==> config.mk <==
export PLATFORM = ihp-sg13g2
export DESIGN_NAME = match_report_fifo
export DESIGN_NICKNAME = d
export VERILOG_FILES = /design/src/rtl/match_report_fifo.sv
export SDC_FILE = /design/constraint.sdc
export NUM_CORES = 1
export LEC_CHECK = 0
export BUFFER_PORTS_ARGS = -buffer_cell sg13g2_buf_2
export CAP_MARGIN = 20
export CORE_MARGIN = 20
export CORE_UTILIZATION = 66
export CTS_BUF_LIST = sg13g2_buf_4 sg13g2_buf_8 sg13g2_buf_16
export DETAILED_ROUTE_END_ITERATION = 7
export PLACE_DENSITY = 0.87
export SLEW_MARGIN = 5
export SYNTH_ARGS = -nofsm -noshare
export SYNTH_HDL_FRONTEND = slang
export SYNTH_SLANG_ARGS = --single-unit
export TNS_END_PERCENT = 1
==> constraint.sdc <==
create_clock -name clk -period 4 [get_ports clk]
set_input_delay 0.4 -clock clk [delete_from_list [all_inputs] [get_ports clk]]
set_output_delay 0.4 -clock clk [all_outputs]
set_load 0.01 [all_outputs]
==> src/rtl/match_report_fifo.sv <==
// Match report buffer: captures unique matcher reports into a FIFO and presents them on valid/ready.
// Optional macro MATCH_REPORT_LENGTH_EN adds out_len and rejects reports with end < start.
module match_report_fifo #(
    parameter int DEPTH = 8,
    parameter int POS_W = 32,
    parameter int CNT_W = 16
) (
    input  logic             clk,
    input  logic             reset,
    input  logic             in_match,
    input  logic             in_rdy,
    input  logic [POS_W-1:0] in_start,
    input  logic [POS_W-1:0] in_end,
    input  logic             stream_end,
    output logic             out_valid,
    input  logic             out_ready,
    output logic [POS_W-1:0] out_start,
    output logic [POS_W-1:0] out_end,
    output logic [CNT_W-1:0] match_count,
    output logic             overflow,
    output logic             done
`ifdef MATCH_REPORT_LENGTH_EN
    ,
    output logic [POS_W-1:0] out_len
`endif
);

    localparam int AW = $clog2(DEPTH);

    typedef enum logic [1:0] {
        S_IDLE  = 2'd0,
        S_RUN   = 2'd1,
        S_FLUSH = 2'd2,
        S_DONE  = 2'd3
    } state_t;

    state_t           r_state;
    state_t           w_state_next;
    logic [1:0]       r_settle;
    logic [1:0]       w_settle_next;

    logic [POS_W-1:0] r_mem_start [DEPTH];
    logic [POS_W-1:0] r_mem_end   [DEPTH];
    logic [AW:0]      r_wr_ptr;
    logic [AW:0]      r_rd_ptr;

    logic             r_prev_hit;
    logic             r_last_vld;
    logic [POS_W-1:0] r_last_start;
    logic [POS_W-1:0] r_last_end;

    logic             r_out_valid;
    logic [POS_W-1:0] r_out_start;
    logic [POS_W-1:0] r_out_end;
    logic [POS_W-1:0] r_out_len;
    logic [CNT_W-1:0] r_match_count;
    logic             r_overflow;
    logic             r_done;

    logic             w_event;
    logic             w_dup;
    logic             w_len_bad;
    logic             w_accept;
    logic             w_full;
    logic             w_empty;
    logic             w_pop;
    logic             w_push;
    logic             w_drop;
    logic [AW:0]      w_wr_next;
    logic [AW:0]      w_rd_next;
    logic             w_empty_next;
    logic             w_head_fwd;
    logic [POS_W-1:0] w_head_start;
    logic [POS_W-1:0] w_head_end;

    assign w_event = in_rdy & in_match & ~r_prev_hit;
    assign w_dup   = r_last_vld && (in_start == r_last_start) && (in_end == r_last_end);
`ifdef MATCH_REPORT_LENGTH_EN
    assign w_len_bad = (in_end < in_start);
`else
    assign w_len_bad = 1'b0;
`endif
    assign w_accept = w_event & ~w_dup & ~w_len_bad;

    assign w_full  = (r_wr_ptr[AW] != r_rd_ptr[AW]) && (r_wr_ptr[AW-1:0] == r_rd_ptr[AW-1:0]);
    assign w_empty = (r_wr_ptr == r_rd_ptr);
    // A pop in the same cycle frees the slot a push into a full FIFO needs
    assign w_pop   = r_out_valid & out_ready & ~w_empty;
    assign w_push  = w_accept & (~w_full | w_pop);
    assign w_drop  = w_accept & w_full & ~w_pop;

    assign w_wr_next    = r_wr_ptr + {{AW{1'b0}}, w_push};
    assign w_rd_next    = r_rd_ptr + {{AW{1'b0}}, w_pop};
    assign w_empty_next = (w_wr_next == w_rd_next);

    // The entry being written this edge becomes the head when it lands at the next read slot
    assign w_head_fwd   = w_push && (w_rd_next == r_wr_ptr);
    assign w_head_start = w_head_fwd ? in_start : r_mem_start[w_rd_next[AW-1:0]];
    assign w_head_end   = w_head_fwd ? in_end   : r_mem_end[w_rd_next[AW-1:0]];

    // Next-state and settle-counter logic
    always_comb begin
        w_state_next  = r_state;
        w_settle_next = r_settle;
        case (r_state)
            S_IDLE: begin
                if (stream_end) begin
                    w_state_next  = S_FLUSH;
                    w_settle_next = 2'd2;
                end else if (in_rdy) begin
                    w_state_next = S_RUN;
                end else begin
                    w_state_next = S_IDLE;
                end
            end
            S_RUN: begin
                if (stream_end) begin
                    w_state_next  = S_FLUSH;
                    w_settle_next = 2'd2;
                end else begin
                    w_state_next = S_RUN;
                end
            end
            S_FLUSH: begin
                if (r_settle != 2'd0) begin
                    w_settle_next = r_settle - 2'd1;
                end else if (w_empty) begin
                    w_state_next = S_DONE;
                end else begin
                    w_state_next = S_FLUSH;
                end
            end
            S_DONE:  w_state_next = S_DONE;
            default: w_state_next = S_IDLE;
        endcase
    end

    // FIFO storage; contents need no reset because the pointers define validity
    always_ff @(posedge clk) begin
        if (w_push) begin
            r_mem_start[r_wr_ptr[AW-1:0]] <= in_start;
            r_mem_end[r_wr_ptr[AW-1:0]]   <= in_end;
        end
    end

    // Control, capture tracking, counters and registered head outputs
    always_ff @(posedge clk) begin
        if (reset) begin
            r_state       <= S_IDLE;
            r_settle      <= 2'd0;
            r_wr_ptr      <= '0;
            r_rd_ptr      <= '0;
            r_prev_hit    <= 1'b0;
            r_last_vld    <= 1'b0;
            r_last_start  <= '0;
            r_last_end    <= '0;
            r_out_valid   <= 1'b0;
            r_out_start   <= '0;
            r_out_end     <= '0;
            r_out_len     <= '0;
            r_match_count <= '0;
            r_overflow    <= 1'b0;
            r_done        <= 1'b0;
        end else begin
            r_state    <= w_state_next;
            r_settle   <= w_settle_next;
            r_wr_ptr   <= w_wr_next;
            r_rd_ptr   <= w_rd_next;
            r_prev_hit <= in_match & in_rdy;
            if (w_accept) begin
                r_last_vld   <= 1'b1;
                r_last_start <= in_start;
                r_last_end   <= in_end;
                if (r_match_count != {CNT_W{1'b1}}) begin
                    r_match_count <= r_match_count + {{(CNT_W-1){1'b0}}, 1'b1};
                end
            end
            if (w_drop) begin
                r_overflow <= 1'b1;
            end
            r_out_valid <= ~w_empty_next;
            if (!w_empty_next) begin
                r_out_start <= w_head_start;
                r_out_end   <= w_head_end;
                r_out_len   <= w_head_end - w_head_start + {{(POS_W-1){1'b0}}, 1'b1};
            end
            r_done <= (w_state_next == S_DONE) && w_empty_next;
        end
    end

    assign out_valid   = r_out_valid;
    assign out_start   = r_out_start;
    assign out_end     = r_out_end;
    assign match_count = r_match_count;
    assign overflow    = r_overflow;
    assign done        = r_done;
`ifdef MATCH_REPORT_LENGTH_EN
    assign out_len     = r_out_len;
`else
    logic w_len_unused;
    assign w_len_unused = ^r_out_len;
`endif

endmodule

==> flow_summary.toml, run 1 <==
[power_and_ir_drop]
p_comb_share_pct = 8.3
internal_power_uw = 14560
netSwitchingFraction_pct = 18.09
switching_power_uw = 3216
powerDensity_nw_per_um2 = 234.6
seq_power_share_pct = 56.8
ir_drop_uv = 5496
clkPwrFrac_pct = 34.9
p_leak_uw = 1.894
power_uw = 17780

[placed_design]
pre_cts_slack_ns = 0.8344
place.port_buffers = 152
place_hpwl_um = 108500
postPlaceCellArea_um2 = 70620
place.gp.congestion = 0.5169

[routing]
num_vias = 31526
drt-total-wl_um = 148700
drt_pass1_iterations = 5
ant_nets = 0
viasPerCell = 6.590
drt_iter0_markers = 2953
drcViolationCount = 0
wire_per_inst_um = 31.08

[clock_tree]
clk_latency_ns = 0.35
cts_resized = 0
cts_hold_buf = 0
cts_setup_buffers = 0
path_clk_slew_ns = 0.02
cts_tree = "done"
cts_buffer_depth = 3
cts.sinks = 673
cts_buffers = 102
htree_num_levels = 4
cts-root-buf = "buf_16"

[die]
start_util_pct = 66.93
core_area_um2 = 97300
io_pins = 153
chipWidth_um = 354.1
dieArea_um2 = 125400
tap_cells = 0
rows = 82
die_height_um = 354.1

[worst_setup_path]
startpoint_type = "flip-flop"
worstPathBufferInverterCount = 4
path_delay_family = "simple AND/OR/NAND/NOR gates"
crit_top_cell = "buf_1"
worst-endpoint-arrival_ns = 3.34
crit_chain = "xor2_1, nor4_2, nor2_2, buf_1, nor3_2, buf_1, buf_1, buf_1, a221oi_1, a22oi_1, a221oi_1, nor3_2"
cp_slowest_stage_delay_ns = 0.45
worstPathRequired_ns = 4.21
critPathMaxFanout = 8
cp_slowest_cell = "nor3_2"
crit_path_end_kind = "flip-flop"
critPathKind = "reg -> reg"
r2r_slack_ns = 0.87

[synthesis]
synthDistinctLibCells = 37
synth_cells = 3730
synthFlopType = "dfrbpq_1"
ys_ff_latch = 673
ys_warn_count = 1
synth.yosys.seq_area_share_pct = 50.63
syn-mean-instance-area_um2 = 17.46
netlist_area_um2 = 65120
synthMuxAreaShare_pct = 8.359
synth-simple-area-share_pct = 10.66
synth_compound_area_share_pct = 18.94
synth_comb_area_leader = "compound AO/OA/AOI/OAI gates"
synth_xor_area_share_pct = 1.627

[layout]
fillers = 3708
register_area_um2 = 32970
drive_gt1_share_pct = 8.319
fin_area_um2 = 75800
final_util_pct = 77.90
final_nets = 4843
syn_to_final_growth_pct = 16.39
diodes = 0
multiInputGateArea_um2 = 25790

[global_routing]
track_usage_pct = 14.94
grt_max_degree = 17
antenna_found_initial = 0
grt_overflow = 0
grt_pass1_vias = 30422
grt_pass1_wl_um = 223700

[timing]
hold_viol_final = 0
period_needed_ns = 3.130
drv_fanout = 1
tightest_slew_ns = 0.5650
finalSetupViolations = 0
fin_ws_ns = 0.8704
rsz0062_at_grt = "no"
tns_ns = 0
clock_skew_ns = 0.01830
fmax_mhz = 319.5
slew_violations = 0
period_share_pct = 78.24
slew-limit-headroom_pct = 77.47

[run_status]
status = "finished, violations left"
violations = "fanout limit"

[hold_path]
hold_path.class = "in -> reg"

[run]
cap_viol_max_count = 0
flip-flops by register name, indices dropped and copies added, names as in the netlist:
| register | flops |
|---|---|
| done | 1 |
| match_count | 16 |
| out_end | 32 |
| out_start | 32 |
| out_valid | 1 |
| overflow | 1 |
| r_last_end | 32 |
| r_last_start | 32 |
| r_last_vld | 1 |
| r_mem_end | 256 |
| r_mem_start | 256 |
| r_prev_hit | 1 |
| r_rd_ptr | 4 |
| r_settle | 2 |
| r_state | 2 |
| r_wr_ptr | 4 |
cell families (layout without fill, tap and decap cells):
logic type      after synthesis  after routing
compound gates             1170           1170
simple gates                779            779
buf+inv                     734           1116
flops                       673            673
mux                         300            300
xor+xnor                     73             73
other cells                   1            673
metrics by stage:
step           cells  hold slack (ns)
5_1_grt         4784           0.1615
3_5_place_dp    4669           0.2887
6_report        4784           0.2556
4_1_cts         4784           0.1949
2_1_floorplan   4402           0.2701
3_3_place_gp    4669           0.2836
path summary, 6_finish.rpt:
path / from / to / depth (start not counted)
min: in_match / r_prev_hit / 3
min reg2reg: out_end[8] / out_end[8] / 2
max reg2reg: r_wr_ptr[1] / out_start[21] / 12
max: r_wr_ptr[1] / out_start[21] / 12
power by group through the flow:
stage	clock network (uW)	logic, uW	registers (uW)
finish	6210	1470	10100
CTS	6190	1430	10100
floorplan	0	1050	10100
detailed placement	0	1400	10200
global placement	0	1350	10100
global route	6430	1610	10100
cell usage in the layout (no fill, tap or decap), types with 162 or more instances in the layout:
master / n
inv_1: 341
buf_2: 165
mux2_1: 300
a221oi_1: 235
tiehi: 673
a21oi_1: 162
dfrbpq_1: 673
o21ai_1: 527
buf_1: 493
a22oi_1: 244
nand2_1: 407
cell usage after synthesis, types with 26 or more instances:
| cell | instances | area [um^2] |
|---|---|---|
| nor2b_1 | 32 | 290.3 |
| mux2_1 | 300 | 5443 |
| nor3_2 | 63 | 1029 |
| a221oi_1 | 235 | 3411 |
| buf_4 | 76 | 1103 |
| a21oi_1 | 162 | 1470 |
| dfrbpq_1 | 673 | 32970 |
| nor2b_2 | 40 | 508.0 |
| o21ai_1 | 527 | 4781 |
| nor2_1 | 84 | 609.6 |
| buf_2 | 150 | 1361 |
| nor3_1 | 33 | 299.4 |
| inv_1 | 340 | 1851 |
| nand2_1 | 407 | 2954 |
| xnor2_1 | 47 | 682.2 |
| nand2b_1 | 44 | 399.2 |
| buf_1 | 127 | 921.7 |
| xor2_1 | 26 | 377.4 |
| buf_8 | 34 | 802.0 |
| a22oi_1 | 244 | 2647 |
routing by layer:
layer | vias to the layer above | share of wire [%] | wire (um) | track usage (%)
Metal3 | 2129 | 45 | 67510 | 24.44
Metal5 | - | 0.43 | 636 | 0.03500
Metal1 | 15073 | - | - | -
Metal2 | 14251 | 45 | 67290 | 35.14
Metal4 | 73 | 8.9 | 13250 | 1.315
worst register-to-register path: stages (launching register included):
cell	delay (ns)
dfrbpq_1	0.30
xor2_1	0.25
nor4_2	0.29
nor2_2	0.17
buf_1	0.23
nor3_2	0.45
buf_1	0.26
buf_1	0.23
buf_1	0.22
a221oi_1	0.11
a22oi_1	0.21
a221oi_1	0.16
nor3_2	0.12
area by class of cell:
class,instances,area share [%]
Sequential cell,673,43.50
Multi-Input combinational cell,2322,34.03
Clock buffer,114,6.822
Timing Repair Buffer,661,6.764
Tie cell,673,6.444
Inverter,340,2.442
Clock inverter,1,0.007181
No activity file was read; power rests on OpenSTA's default activity.
==> run 2: changes to the inputs <==
--- a/config.mk
+++ b/config.mk
@@ -8,10 +8,10 @@
 export BUFFER_PORTS_ARGS = -buffer_cell sg13g2_buf_2
 export CAP_MARGIN = 20
 export CORE_MARGIN = 20
-export CORE_UTILIZATION = 66
+export CORE_UTILIZATION = 56
 export CTS_BUF_LIST = sg13g2_buf_4 sg13g2_buf_8 sg13g2_buf_16
 export DETAILED_ROUTE_END_ITERATION = 7
-export PLACE_DENSITY = 0.87
+export PLACE_DENSITY = 0.78
 export SLEW_MARGIN = 5
 export SYNTH_ARGS = -nofsm -noshare
 export SYNTH_HDL_FRONTEND = slang
==> constraint.sdc (replaced) <==
create_clock -name clk -period 2.79 [get_ports clk]
set_input_delay 0.279 -clock clk [delete_from_list [all_inputs] [get_ports clk]]
set_output_delay 0.279 -clock clk [all_outputs]
set_load 0.01 [all_outputs]
==> flow_summary.toml, run 2 (synthesis gave the netlist of run 1 again) <==
[layout]
final_util_pct = 66.89
layout_common_cells = "dfrbpq_1 (673), tiehi (673), o21ai_1 (527)"
diodes = 0
final_nets = 4915
fillers = 5379
syn_to_final_growth_pct = 17.76
drive_gt1_share_pct = 9.329

[clock_tree]
cts_buffer_depth = 3
cts_resized = 0
htree_num_levels = 4
path_clk_slew_ns = 0.03
cts.sinks = 673
cts-root-buf = "buf_16"
cts_tree = "done"
clk_latency_ns = 0.36
cts_buffers = 102

[timing]
fin_ws_ns = 0.1338
drv_fanout = 1
period_needed_ns = 2.656
hold_viol_final = 0
worst_hold_slack_ns = 0.1114
slew_violations = 0
period_share_pct = 95.21
tns_ns = 0
tightest_slew_ns = 0.7910
finalSetupViolations = 0
fmax_mhz = 376.5
slew-limit-headroom_pct = 68.45
clock_skew_ns = 0.01769

[worst_setup_path]
worstPathRequired_ns = 3.01
critPathKind = "reg -> reg"
startpoint_type = "flip-flop"
crit_chain = "xnor2_1, nand4_1, nor3_1, nand4_1, o21ai_1, buf_2, mux2_1, a221oi_1, buf_2, buf_2, buf_1, nor2b_1, nor3_2"
cp_slowest_stage_delay_ns = 0.30
crit_top_cell = "buf_2"
critPathMaxFanout = 8
crit_path_end_kind = "flip-flop"
worst-endpoint-arrival_ns = 2.87
reg2reg_from = "r_last_end[2]"
crit_start = "r_last_end[2]"
cp_slowest_cell = "nor3_1"

[routing]
drt_pass1_iterations = 5
drt-total-wl_um = 148100
num_vias = 30832
drt-metal2-wl_um = 69190
wl_metal3_um = 69300
wl_metal4_um = 9087
ant_nets = 0
drcViolationCount = 0
viasPerCell = 6.349
drt_iter0_markers = 2106
wire_per_inst_um = 30.49

[power_and_ir_drop]
ir_drop_uv = 7813
p_leak_uw = 2.866
power_uw = 25480
powerDensity_nw_per_um2 = 332.2

[run]
cap_viol_max_count = 0

[hold_path]
min_from = "in_match"
hold_path.class = "in -> reg"

[global_routing]
grt_overflow = 0
grt_pass1_vias = 30340
grt_max_degree = 17
antenna_found_initial = 0
grt_pass1_wl_um = 221000
track_usage_pct = 12.98

[die]
rows = 89
die_height_um = 381.0
dieArea_um2 = 145200
chipWidth_um = 381.0
core_area_um2 = 114700
io_pins = 153
tap_cells = 0
start_util_pct = 56.80

[placed_design]
place_hpwl_um = 112200
place.gp.congestion = 0.5173
pre_cts_slack_ns = -0.0002631
place.port_buffers = 152

[run_status]
status = "finished, violations left"
violations = "fanout limit"
-- run 2: worst max-delay path: cells and delay by family (launching register included) --
kind / cells / cell delay, ns
AOI/OAI and AO/OA: 2 / 0.36
DFF: 1 / 0.19
xor gates and xnor gates: 1 / 0.20
muxes: 1 / 0.16
and+or+nand+nor: 5 / 0.90
buffers and inverters: 4 / 0.71
-- run 2: area by class of cell --
cell class	instances	area, um^2	area share [%]
Sequential cell	673	32970	42.99
Multi-Input combinational cell	2322	25790	33.63
Timing Repair Buffer	733	6018	7.848
Clock buffer	114	5171	6.743
Inverter	340	1851	2.413
Tie cell	673	4884	6.369
Clock inverter	1	5.443	0.007098
-- run 2: per-layer routing --
layer   GRT usage, %  vias up  part of all wire, %
Metal1             -    15241                    -
Metal2         29.91    14186                   47
Metal3         21.99     1370                   47
Metal4        0.6116       35                  6.1
Metal5        0.1320        -                 0.33
-- run 2: report_power, final --
part	internal (uW)	switching (uW)
Clock	5930	2980
Combinational	869	1240
Sequential	14100	359
-- run 2: final timing paths --
path | to | depth (start not counted) | slack, ns
setup / recovery | out_end[18] | 13 | 0.13
hold / removal | r_prev_hit | 3 | 0.11
setup reg to reg | out_end[18] | 13 | 0.13
hold reg to reg | r_last_vld | 2 | 0.29
-- run 2: what timing repair did --
action / CTS / global route
hold buffers: 0 / 0
endpoints found under the hold margin: 0 / 0
setup endpoints to repair: 0 / 52
setup buffers: 0 / 4
-- run 2: metrics by stage --
stage / cell area (um^2) / instances
2_1_floorplan: 70000 / 4402
3_3_place_gp: 71470 / 4737
3_5_place_dp: 71470 / 4737
4_1_cts: 76640 / 4852
5_1_grt: 76690 / 4856
6_report: 76690 / 4856
==> run 3: changes to the inputs <==
--- a/config.mk
+++ b/config.mk
@@ -5,8 +5,9 @@
 export SDC_FILE = /design/constraint.sdc
 export NUM_CORES = 1
 export LEC_CHECK = 0
-export BUFFER_PORTS_ARGS = -buffer_cell sg13g2_buf_2
+export BUFFER_PORTS_ARGS = -buffer_cell sg13g2_buf_1
 export CAP_MARGIN = 20
+export CORE_ASPECT_RATIO = 0.75
 export CORE_MARGIN = 20
 export CORE_UTILIZATION = 56
 export CTS_BUF_LIST = sg13g2_buf_4 sg13g2_buf_8 sg13g2_buf_16
==> flow_summary.toml, run 3 (synthesis gave the netlist of run 1 again) <==
[run_status]
status = "finished, violations left"
violations = "fanout limit"

[placed_design]
pre_cts_slack_ns = -0.03345
place.gp.congestion = 0.4996
place.port_buffers = 152
place_hpwl_um = 114500
dp.cells = 4760

[timing]
clock_skew_ns = 0.01602
tns_ns = 0
worst_hold_slack_ns = 0.1060
period_share_pct = 94.74
slew_violations = 0
rsz0062_at_grt = "yes"
fmax_mhz = 378.3
fin_ws_ns = 0.1468
slew-limit-headroom_pct = 73.47
period_needed_ns = 2.643
tightest_slew_ns = 0.6653
hold_viol_final = 0
drv_fanout = 1
finalSetupViolations = 0

[worst_setup_path]
reg2reg_from = "r_last_start[10]"
critPathMaxFanout = 8
startpoint_type = "flip-flop"
path_delay_family = "simple AND/OR/NAND/NOR gates"
cp_slowest_cell = "o21ai_1"
worstSetupEndpoint = "out_start[21]"
r2r_cells = 13
cp_slowest_stage_delay_ns = 0.28
worstPathBufferInverterCount = 4
critPathKind = "reg -> reg"
crit_start = "r_last_start[10]"
crit_path_end_kind = "flip-flop"
r2r_end = "out_start[21]"
r2r_slack_ns = 0.15
worst-endpoint-arrival_ns = 2.86
worstPathRequired_ns = 3.01
critical_path_depth = 13
crit_chain = "xnor2_1, nand4_1, nor3_2, nand4_1, o21ai_1, mux2_1, a221oi_1, buf_2, buf_8, buf_2, buf_1, a221oi_1, nor3_2"

[global_routing]
gr-usage-metal4_pct = 0.4945
grt_overflow = 0
metal3_usage_pct = 21.67
busiest_layer = "Metal2"
grt.metal2_usage_pct = 30.51
grt_max_degree = 17
track_usage_pct = 12.94
grt_pass1_wl_um = 222700
grt_pass1_vias = 30274
antenna_found_initial = 0

[routing]
drt_pass1_iterations = 5
drt-total-wl_um = 148600
drcViolationCount = 0
ant_nets = 0
num_vias = 30886
drt_iter0_markers = 2181
wire_per_inst_um = 30.46
viasPerCell = 6.330

[clock_tree]
cts_buffer_depth = 3
cts_tree = "done"
cts-root-buf = "buf_16"
cts_buffers = 102
clk_latency_ns = 0.36
path_clk_slew_ns = 0.02
htree_num_levels = 4
cts.sinks = 673

[hold_path]
hold_path.class = "in -> reg"

[power_and_ir_drop]
ir_drop_uv = 15530
p_leak_uw = 2.859
power_uw = 25470
powerDensity_nw_per_um2 = 332.3

[layout]
syn_to_final_growth_pct = 17.66
layout_common_cells = "dfrbpq_1 (673), tiehi (673), buf_1 (672)"
multiInputGateArea_um2 = 25800
final_nets = 4938
register_area_um2 = 32970
fillers = 5375
layout.cells.non_filler = 4879
diodes = 0
drive_gt1_share_pct = 6.456

[die]
tap_cells = 0
dieArea_um2 = 145500
io_pins = 153
start_util_pct = 56.85
core_area_um2 = 114600
chipWidth_um = 433.8
rows = 77
die_height_um = 335.3

[run]
cap_viol_max_count = 0
[run 3: cell count changes in the layout (fill, tap and decap cells not counted)]
cell,before,now
buf_1,510,672
buf_2,194,56
buf_4,14,11
buf_8,15,17
nor3_1,33,32
nor3_2,63,64
[run 3: cell type report]
class | instances | area share (%)
clock buffer | 114 | 6.748
clock inverter | 1 | 0.007104
inverter | 340 | 2.415
multi-input combinational | 2322 | 33.67
sequential | 673 | 43.03
tie | 673 | 6.374
timing repair buffer | 756 | 7.760
[run 3: what timing repair did]
item | in CTS | in global routing
gates resized for setup | 0 | 1
hold buffers | 0 | 0
endpoints found under the setup margin | 0 | 15
setup buffers | 0 | 4
[run 3: per-layer routing]
layer | routed length [um] | vias to the layer above
Metal2 | 70430 | 14271
Metal5 | 156 | -
Metal3 | 69190 | 1337
Metal1 | - | 15260
Metal4 | 8828 | 18
[run 3: worst min path at each step]
stage / start / endpoint / cells after the start
after floorplan: r_last_vld / r_last_vld / 2
after global placement: r_last_vld / r_last_vld / 2
after detailed placement: r_last_vld / r_last_vld / 2
after CTS: in_match / r_prev_hit / 3
after global routing: in_match / r_prev_hit / 3
final: in_match / r_prev_hit / 3
[run 3: tightest hold or removal path: stages]
cell,delay [ns]
buf_1,0.05
nand2_1,0.05
nor2_1,0.04
[run 3: report_power, final]
part / internal, uW / switching, uW
registers: 14100 / 376
clock network: 5930 / 2990
logic: 838 / 1230
total: 20900 / 4590
[run 3: per-stage QoR]
step,utilization [%],area (um^2)
2_1_floorplan,-,70000
3_3_place_gp,62.32,71390
3_5_place_dp,62.32,71400
4_1_cts,66.84,76570
5_1_grt,66.89,76630
6_report,66.89,76630
